===== config.mk =====
export PLATFORM = ihp-sg13g2
export DESIGN_NAME = di_bus_arbiter
export DESIGN_NICKNAME = d
export VERILOG_FILES = /design/src/rtl/di_bus_arbiter.sv
export SDC_FILE = /design/constraint.sdc
export NUM_CORES = 1
export LEC_CHECK = 0
export BUFFER_PORTS_ARGS = -buffer_cell sg13g2_buf_2
export CELL_PAD_IN_SITES_DETAIL_PLACEMENT = 1
export CELL_PAD_IN_SITES_GLOBAL_PLACEMENT = 1
export CORE_AREA = 24 24 181 184
export CTS_CLUSTER_SIZE = 5
export DETAILED_ROUTE_END_ITERATION = 12
export DIE_AREA = 0 0 205 208
export PLACE_DENSITY = 0.93
export SKIP_CTS_REPAIR_TIMING = 1
export SLEW_MARGIN = 5
export SYNTH_ARGS = -nofsm -noshare
export SYNTH_HDL_FRONTEND = slang
export SYNTH_SLANG_ARGS = --single-unit
export TNS_END_PERCENT = 30

===== constraint.sdc =====
create_clock -name ifclk -period 2.19 [get_ports ifclk]
set_input_delay 0.1095 -clock ifclk [delete_from_list [all_inputs] [get_ports ifclk]]
set_output_delay 0.1095 -clock ifclk [all_outputs]
set_load 0.05 [all_outputs]

===== src/rtl/di_bus_arbiter.sv =====
// di_bus_arbiter: two-master round-robin arbiter for the di_* register bus; define DI_ARB_TIMEOUT_EN to add the ownership watchdog
module di_bus_arbiter #(
    parameter int          TIMEOUT_CYCLES = 1024,
    parameter logic [15:0] TIMEOUT_STATUS = 16'hFFFF
) (
    input  logic        ifclk,
    input  logic        reset,
    input  logic [15:0] m0_term_addr,
    input  logic [31:0] m0_reg_addr,
    input  logic [31:0] m0_len,
    input  logic        m0_read_mode,
    input  logic        m0_read_req,
    input  logic        m0_read,
    input  logic        m0_write_mode,
    input  logic        m0_write,
    input  logic [31:0] m0_reg_datai,
    output logic        m0_read_rdy,
    output logic        m0_write_rdy,
    output logic [31:0] m0_reg_datao,
    output logic [15:0] m0_transfer_status,
    input  logic [15:0] m1_term_addr,
    input  logic [31:0] m1_reg_addr,
    input  logic [31:0] m1_len,
    input  logic        m1_read_mode,
    input  logic        m1_read_req,
    input  logic        m1_read,
    input  logic        m1_write_mode,
    input  logic        m1_write,
    input  logic [31:0] m1_reg_datai,
    output logic        m1_read_rdy,
    output logic        m1_write_rdy,
    output logic [31:0] m1_reg_datao,
    output logic [15:0] m1_transfer_status,
    output logic [15:0] di_term_addr,
    output logic [31:0] di_reg_addr,
    output logic [31:0] di_len,
    output logic [31:0] di_reg_datai,
    output logic        di_read_mode,
    output logic        di_read_req,
    output logic        di_read,
    output logic        di_write_mode,
    output logic        di_write,
    input  logic        di_read_rdy,
    input  logic        di_write_rdy,
    input  logic [31:0] di_reg_datao,
    input  logic [15:0] di_transfer_status,
    output logic [1:0]  grant,
    output logic        timeout
);
    typedef enum logic [1:0] {IDLE, OWN0, OWN1, GAP} state_t;
    state_t state, state_nxt;
    logic last, pend0, pend1, own0, own1, abort, act, req0, req1, arb0, arb1;
    assign req0 = m0_read_mode | m0_write_mode | m0_read_req;
    assign req1 = m1_read_mode | m1_write_mode | m1_read_req;
    // a captured read_req pulse keeps asking for the bus after the strobe itself has gone
    assign arb0 = req0 | pend0;
    assign arb1 = req1 | pend1;
    assign own0 = state == OWN0;
    assign own1 = state == OWN1;
    assign act  = (own0 | own1) & ~abort;
`ifdef DI_ARB_TIMEOUT_EN
    logic [15:0] cnt;
    logic        timeout_q;
    assign abort   = (own0 | own1) && cnt == 16'(TIMEOUT_CYCLES - 1);
    assign timeout = timeout_q;
    // watchdog: count cycles of the current grant, latch a sticky flag when it fires
    always_ff @(posedge ifclk or posedge reset)
        if (reset) begin
            cnt       <= '0;
            timeout_q <= 1'b0;
        end else begin
            cnt       <= (own0 | own1) ? cnt + 16'd1 : '0;
            timeout_q <= timeout_q | abort;
        end
`else
    logic unused_cfg;
    assign unused_cfg = ^TIMEOUT_CYCLES;
    assign abort      = 1'b0;
    assign timeout    = 1'b0;
`endif
    // state, round-robin pointer and read_req pulses seen while not owning the bus
    always_ff @(posedge ifclk or posedge reset)
        if (reset) begin
            state <= IDLE;
            last  <= 1'b1;
            pend0 <= 1'b0;
            pend1 <= 1'b0;
        end else begin
            state <= state_nxt;
            last  <= own0 ? 1'b0 : own1 ? 1'b1 : last;
            pend0 <= ~own0 & (pend0 | m0_read_req);
            pend1 <= ~own1 & (pend1 | m1_read_req);
        end
    // next state: grant one cycle after the request, alternate on contention, one GAP cycle after each release
    always_comb begin
        state_nxt = state;
        case (state)
            IDLE:    state_nxt = (arb0 & arb1) ? (last ? OWN0 : OWN1) : arb0 ? OWN0 : arb1 ? OWN1 : IDLE;
            OWN0:    state_nxt = (~req0 | abort) ? GAP : OWN0;
            OWN1:    state_nxt = (~req1 | abort) ? GAP : OWN1;
            default: state_nxt = IDLE;
        endcase
    end
    assign grant         = {own1, own0};
    assign di_term_addr  = own0 ? m0_term_addr : own1 ? m1_term_addr : '0;
    assign di_reg_addr   = own0 ? m0_reg_addr  : own1 ? m1_reg_addr  : '0;
    assign di_len        = own0 ? m0_len       : own1 ? m1_len       : '0;
    assign di_reg_datai  = own0 ? m0_reg_datai : own1 ? m1_reg_datai : '0;
    assign di_read_mode  = act & (own0 ? m0_read_mode  : m1_read_mode);
    assign di_read_req   = act & (own0 ? (m0_read_req | pend0) : (m1_read_req | pend1));
    assign di_read       = act & (own0 ? m0_read       : m1_read);
    assign di_write_mode = act & (own0 ? m0_write_mode : m1_write_mode);
    assign di_write      = act & (own0 ? m0_write      : m1_write);
    assign m0_read_rdy   = own0 & (abort | di_read_rdy);
    assign m0_write_rdy  = own0 & (abort | di_write_rdy);
    assign m1_read_rdy   = own1 & (abort | di_read_rdy);
    assign m1_write_rdy  = own1 & (abort | di_write_rdy);
    assign m0_reg_datao       = (own0 & abort) ? '0 : di_reg_datao;
    assign m1_reg_datao       = (own1 & abort) ? '0 : di_reg_datao;
    assign m0_transfer_status = (own0 & abort) ? TIMEOUT_STATUS : di_transfer_status;
    assign m1_transfer_status = (own1 & abort) ? TIMEOUT_STATUS : di_transfer_status;
endmodule


[After elaboration in Yosys (flattened, before gate mapping)]
Index checks and enable logic that the tools add are counted.
Storage, ports and cells
  bits in registers: 5
  input port bits: 286
  output and inout port bits: 220
  logic and storage cells: 53
Cells by class
  eq/ne operators: 2
  mux-type cells: 22
  bitwise gates (word level): 23
  reduce and logical (&&, ||, !) cells: 2
Operators with widths (count)
  $mux 32: 6
  $mux 16: 2
  $and 1x1->1: 12
  $mux 2: 5
  $or 1x1->1: 9
  $mux 1: 8
  $pmux 2 s3: 1
  $eq 2x1->1 const B: 1
  $eq 2x2->1 const B: 1
  $logic_not 2->1: 1
  $not 1->1: 2
  $reduce_bool 2->1: 1

[Logic depth before layout (Yosys ltp)]
Gate-level depths: netlist of run 1.
  depth after elaboration: 7
  depth in mapped cells: 6
  gate-level depth less buffers: 3

[Worst setup path before layout of run 1]
No wires, ideal clock.
  path type: register to output
  from: register state[1]
  to: output port di_reg_addr[8]
  arrival time: 819 ps
  required time: 2081 ps
  path slack: 1262 ps
  stages on the path, launching flop included: 7
  path buffers: 3
  cells stage by stage: dfrbpq_1 > nor2b_2 > buf_8 > buf_16 > buf_8 > a22oi_1 > inv_1
Between the ends
  word-level cells in the longest chain between the ends: 3
  elaborated cells between the ends (all ways): 4
  classes of those cells: eq/ne (2); mux (2)
Ends and longest elaborated chain
  from (decl): RTL line 51  | state_t state, state_nxt;
  from (signal assigned): RTL line 89  | state <= state_nxt;
  $eq 2x2->1: RTL line 59  | assign own1 = state == OWN1;
  $mux 32: RTL line 106  | assign di_reg_addr = own0 ? m0_reg_addr : own1 ? m1_reg_addr : '0;
  $mux 32 *: RTL line 106
  to (decl): RTL line 35  | output logic [31:0] di_reg_addr,
Every way passes the cells marked *; elsewhere a longest branch is shown, timed or not.

[Worst setup path after layout of run 1]
  from: register state[1]
  to: output port di_len[15]
Between the ends
  word-level cells in the longest chain between the ends: 3
  elaborated cells between the ends (all ways): 4
  classes of those cells: eq/ne (2); mux (2)
Ends and longest elaborated chain
  $eq 2x2->1: RTL line 59
  $mux 32: RTL line 107  | assign di_len = own0 ? m0_len : own1 ? m1_len : '0;
  $mux 32 *: RTL line 107
  to (decl): RTL line 36  | output logic [31:0] di_len,
Marks and branches as above.

==> impl_metrics.tcl, run 1 <==
set metrics [dict create \
    design_area_um2 6060 \
    combPwrFrac_pct 91.8 \
    grt_pass1_vias 3687 \
    synth-seq-cells 5 \
    placed_cells 668 \
    fin_skew_ns 0.00118 \
    syn2layout_area_growth_pct 56.0 \
    diodes 0 \
    layout_commonest_cell "buf_2" \
    synth_nets 679 \
    r2r-start "state[1]$_DFF_PP0_" \
    nets 959 \
    dr.pass1.iters 4 \
    r2r_slack_ns 1.19 \
    grt_setup_unrepaired "no" \
    die_h_um 208 \
    yosys_area_um2 3880 \
    crit_required_ns 2.08 \
    avgRoutedWirePerCell_um 35.8 \
    synth_cell_type_count 19 \
    drt.antenna.violating_nets 0 \
    gp_congestion 0.646 \
    clockPowerShare_pct 3.2 \
    grt_use_total_pct 6.93 \
    drv_cap 0 \
    seq_power_share_pct 5.0 \
    drv_fanout 0 \
    cellPowerDensity_nw_per_um2 713 \
    hp-class "input port to register" \
    synth.cell_area_um2 3880 \
    overflow 0 \
    fin_cells 672 \
    drc 0 \
    path_class "register to primary output" \
    worst_pin_slew_ns 0.208 \
    top_layer_used "Metal5" \
    setup_viol 0 \
    cts-root-buf "buf_8" \
    critPathArrivalTime_ns 1.42 \
    max-clock-path-buffers 2 \
    cts_tree "built" \
    wl_metal2_um 11900 \
    slew_headroom_pct 91.7 \
    final_cell_mix "buf_2 (365), inv_1 (120), a22oi_1 (117)" \
    seq_area_frac_synth_pct 6.31 \
    p_leak_uw 1.10 \
    cts-buffers-inserted 3 \
    fin_tns_setup_ns 0 \
    io_buffers 360 \
    r2r_cells 4 \
    switching_share_pct 67.7 \
    path_max_fanout 8 \
    dpl.hpwl_um 22100 \
    worstSetupEndpointType "primary output" \
    drv_slew 0 \
    irDropWorstVdd_mv 11.7 \
    hold_path_depth 3 \
    drive_above_1_share_pct 55.1 \
    core_um2 24300 \
    finalCriticalPeriod_ns 1.53 \
    clk_latency_ns 0.12 \
    vias 3411 \
    post-route-period-util_pct 69.7 \
    clock_sink_count 5 \
    ios 506 \
    dieArea_um2 42600 \
    yosys_warnings 1 \
    p_sw_uw 2920 \
    grt_max_degree 9 \
    antenna_found_initial 0 \
    synth_cells 393 \
    crit_path_start_kind "register" \
    dpl-instance-area_um2 5980 \
    worstHoldStart "m0_read_req" \
    routed_via_density 5.08 \
    drt_iter0_drc 148 \
    grt_pass1_wl_um 31800 \
    status "finished clean" \
    cts.htree.levels 1 \
    power.internal_uw 1390 \
    wl_um 24000 \
    final_util_pct 24.9 \
    die_w_um 205 \
    dr_wl_metal4_um 348 \
    synth_top_cell_by_area "a22oi_1" \
    synth_top_area_share_pct 32.7 \
    wl_metal3_um 11800 \
    yosys-top-cells-area "a22oi_1 (33%), buf_1 (19%), inv_1 (17%)" \
    num_tap_cells 0 \
    avgSynthCellArea_um2 9.88 \
    start_util_pct 16.0 \
    min_to "pend0$_DFF_PP0_" \
    hold_viol_final 0 \
    clkSlewWorstSetupHoldPaths_ns 0.02 \
    fmax_ghz 0.655 \
    rr_endpoint "state[0]$_DFF_PP0_" \
    rows 41 \
]
==> per-layer routing <==
| metal | track usage [%] | up-vias |
|---|---|---|
| Metal1 | - | 1743 |
| Metal2 | 15.5 | 1603 |
| Metal3 | 12.4 | 63 |
| Metal4 | 0.137 | 2 |
| Metal5 | 0 | - |
==> flip-flops by register name, summed over array words and instances, names as in the netlist <==
signal	flops
state	2
pend0	1
last	1
pend1	1
==> worst max-delay path: stages, from the launching register on <==
cell and delay (ns):
dfrbpq_1 0.25, nor2b_2 0.26, buf_2 0.17, buf_2 0.13, buf_1 0.18, a22oi_1 0.11
inv_1 0.06, buf_2 0.15
==> cell usage after synthesis <==
cell	count
o21ai_1	2
dfrbpq_1	5
nand2b_1	2
buf_16	10
a21o_1	1
and2_1	4
tielo	1
buf_2	8
or4_1	2
nand2_1	1
buf_8	10
nor3_1	1
inv_1	119
nor4_1	1
buf_1	99
nor2_1	5
a21oi_1	3
nor2b_2	2
a22oi_1	117
==> cells by family after synthesis <==
logic type             share of synthesized area [%]
buffers and inverters                           54.8
other                                          0.187
AO/OA/AOI/OAI                                   34.2
flip-flops                                      6.31
AND/OR/NAND/NOR                                 4.44
==> per-stage QoR <==
stage / power (uW) / setup slack [ns] / hold WS [ns]
finish: 4320 / 0.663 / 0.212
floorplan: 3610 / 1.26 / 0.240
detailed placement: 4220 / 0.754 / 0.219
global placement: 4160 / 0.816 / 0.219
CTS: 4370 / 0.619 / 0.212
global route: 4600 / 0.503 / 0.220
==> power groups by stage <==
stage	sequential [uW]	clock [uW]	combinational (uW)
2_1_floorplan	210	0	3400
3_3_place_gp	213	0	3950
3_5_place_dp	217	0	4000
4_1_cts	216	137	4010
5_1_grt	222	141	4230
6_report	216	137	3970
==> worst max path at each step <==
stage                       start              end  slack [ns]  cells past startpoint
6_report       state[1]$_DFF_PP0_       di_len[15]        0.66                      7
5_1_grt        state[1]$_DFF_PP0_       di_len[15]        0.50                      7
3_5_place_dp   state[1]$_DFF_PP0_  di_reg_addr[19]        0.75                      6
4_1_cts        state[1]$_DFF_PP0_  di_reg_addr[19]        0.62                      6
2_1_floorplan  state[1]$_DFF_PP0_   di_reg_addr[8]        1.26                      6
3_3_place_gp   state[1]$_DFF_PP0_       di_len[10]        0.82                      6
==> layout make-up <==
| type | count | area (um^2) |
|---|---|---|
| repair buffers | 402 | 3580 |
| clock buffers | 3 | 70.8 |
| multi-input cells | 141 | 1500 |
| inverters | 119 | 648 |
| tie cells | 1 | 7.26 |
| clock inverters | 1 | 5.44 |
| flip-flops and latches | 5 | 245 |
| fillers | 2046 | 18300 |
Note: power is estimated with default switching activity, not from simulation.
==> inputs of run 2 (changes only) <==
ABC_AREA = 1   (was default)
CORE_AREA = 24 24 201 204   (was 24 24 181 184)
DIE_AREA = 0 0 225 228   (was 0 0 205 208)
PLACE_DENSITY = 0.83   (was 0.93)
clock period = 1.35 ns   (was 2.19 ns; I/O delays follow)
==> impl_metrics.tcl, run 2 <==
set metrics [dict create \
    slew_headroom_pct 91.8 \
    final_util_pct 22.3 \
    rr_endpoint "pend0$_DFF_PP0_" \
    avgRoutedWirePerCell_um 33.3 \
    cts_tree "built" \
    die_w_um 225 \
    crit_path_start_kind "register" \
    synth-seq-cells 5 \
    dieArea_um2 51300 \
    path_cells "inv_2 -> nor2_2 -> buf_8 -> buf_1 -> buf_1 -> nand2_1 -> o21ai_1 -> buf_2" \
    grt_use_total_pct 6.50 \
    ios 506 \
    ys.flop_type "dfrbpq_1" \
    seq_area_frac_synth_pct 5.66 \
    grt_max_degree 9 \
    placed_cells 803 \
    wl_um 26900 \
    cp-endpoint "di_reg_datai[9]" \
    status "finished clean" \
    grt_pass1_vias 4221 \
    p_leak_uw 1.43 \
    r2r_cells 6 \
    synth_top_cell_by_area "o21ai_1" \
    layout_commonest_cell "buf_2" \
    dpl.hpwl_um 25000 \
    fmax_ghz 0.823 \
    synth_top_area_share_pct 24.3 \
    clkSlewWorstSetupHoldPaths_ns 0.02 \
    worst_pin_slew_ns 0.207 \
    multi_input_comb_area_um2 2160 \
    cts-root-buf "buf_8" \
    register_area_um2 245 \
    core_um2 30700 \
    largest_reg_flops 2 \
    nets 1094 \
    die_h_um 228 \
    setup_viol 0 \
    clock_sink_count 5 \
    max-clock-path-buffers 2 \
    worstSetupStartpoint "state[0]$_DFF_PP0_" \
    drive_above_1_share_pct 46.7 \
    antenna_found_initial 0 \
    gp_congestion 0.632 \
    drv_cap 0 \
    io_buffers 360 \
    syn2layout_area_growth_pct 58.1 \
    path_max_fanout 8 \
    regMostFlops "state" \
    crit_required_ns 1.28 \
    final_cell_mix "buf_2 (367), nand2_1 (129), inv_1 (123)" \
    routed_via_density 4.73 \
    vias 3815 \
    synth_nets 806 \
    yosys_warnings 1 \
    yosys-top-cells-area "o21ai_1 (24%), nand2_1 (22%), buf_1 (17%)" \
    rows 46 \
    num_tap_cells 0 \
    timing.critical_path.mode_cell "buf_1" \
    synthTopCellsByCount "nand2_1 (129), inv_1 (122), o21ai_1 (116)" \
    drc 0 \
    critPathArrivalTime_ns 1.15 \
    cts-buffers-inserted 3 \
    worstSetupEndpointType "primary output" \
    overflow 0 \
    fin_skew_ns 0.00137 \
    fin_cells 807 \
    drt.antenna.violating_nets 0 \
    post-route-period-util_pct 90.0 \
    whs_ns 0.135 \
    fin_tns_setup_ns 0 \
    hold_viol_final 0 \
    avgSynthCellArea_um2 8.33 \
    synth.most_common_cell "nand2_1" \
    grt_pass1_wl_um 36100 \
    diodes 0 \
    finalCriticalPeriod_ns 1.22 \
    r2r-start "state[0]$_DFF_PP0_" \
    path_class "register to primary output" \
    clk_latency_ns 0.12 \
    grt_setup_unrepaired "no" \
    synth_cells 520 \
    dr.pass1.iters 4 \
    synth.cell_area_um2 4330 \
    cellPowerDensity_nw_per_um2 923 \
    r2r_slack_ns 0.49 \
    n_fill_cell 2615 \
    irDropWorstVdd_mv 10.1 \
    max_stage_delay_ns 0.18 \
    drv_fanout 0 \
    synth_cell_type_count 15 \
    cts.htree.levels 1 \
    drt_iter0_drc 146 \
    start_util_pct 14.1 \
    drv_slew 0 \
    slowest_stage "buf_2" \
    hp-class "input port to primary output" \
]
[run 2: cell families (layout without fill, tap and decap cells)]
family,after synthesis,in the layout,synth area share (%)
simple gates,146,146,24.8
buf+inv,248,535,44.3
other cells,1,1,0.168
flops,5,5,5.66
compound gates,120,120,25.1
[run 2: critical path: cells and delay by family (launching register included)]
| family | cells | cell delay, ns |
|---|---|---|
| and+or+nand+nor | 2 | 0.16 |
| buffers and inverters | 5 | 0.62 |
| DFF | 1 | 0.17 |
| AOI/OAI and AO/OA | 1 | 0.06 |
[run 2: how the worst min path moves through the flow]
stage | cells after the start | end | start
floorplan | 2 | pend0$_DFF_PP0_ | m0_read_req
global placement | 0 | m0_reg_datao[31] | di_reg_datao[31]
detailed placement | 0 | m0_reg_datao[31] | di_reg_datao[31]
CTS | 0 | m0_reg_datao[31] | di_reg_datao[31]
global route | 0 | m0_reg_datao[17] | di_reg_datao[17]
finish | 0 | m0_reg_datao[20] | di_reg_datao[20]
[run 2: report_power, final]
| group | internal, uW | switching [uW] |
|---|---|---|
| Clock | 165 | 50.3 |
| Sequential | 299 | 17.6 |
| Combinational | 1540 | 4250 |
| Total | 2000 | 4310 |
[run 2: final cells by class]
class,count,area share [%]
inverters,123,9.81
clock buffers,3,1.03
multi-input cells,266,31.6
clock inverters,1,0.0795
tie cells,1,0.106
flip-flops and latches,5,3.58
repair buffers,408,53.8
[run 2: per-stage QoR]
step / instance area [um^2] / setup slack, ns / power (uW)
2_1_floorplan: 4330 / 0.381 / 4790
3_3_place_gp: 6770 / 0.258 / 6130
3_5_place_dp: 6770 / 0.242 / 6190
4_1_cts: 6840 / 0.101 / 6420
5_1_grt: 6840 / 0.0121 / 6750
6_report: 6840 / 0.135 / 6320
[run 2: routing by layer]
metal	global-route usage, %	up-vias	routed length (um)
Metal1	-	2017	-
Metal3	10.4	20	11700
Metal5	0	-	0
Metal2	16.1	1778	15000
Metal4	0.103	0	204
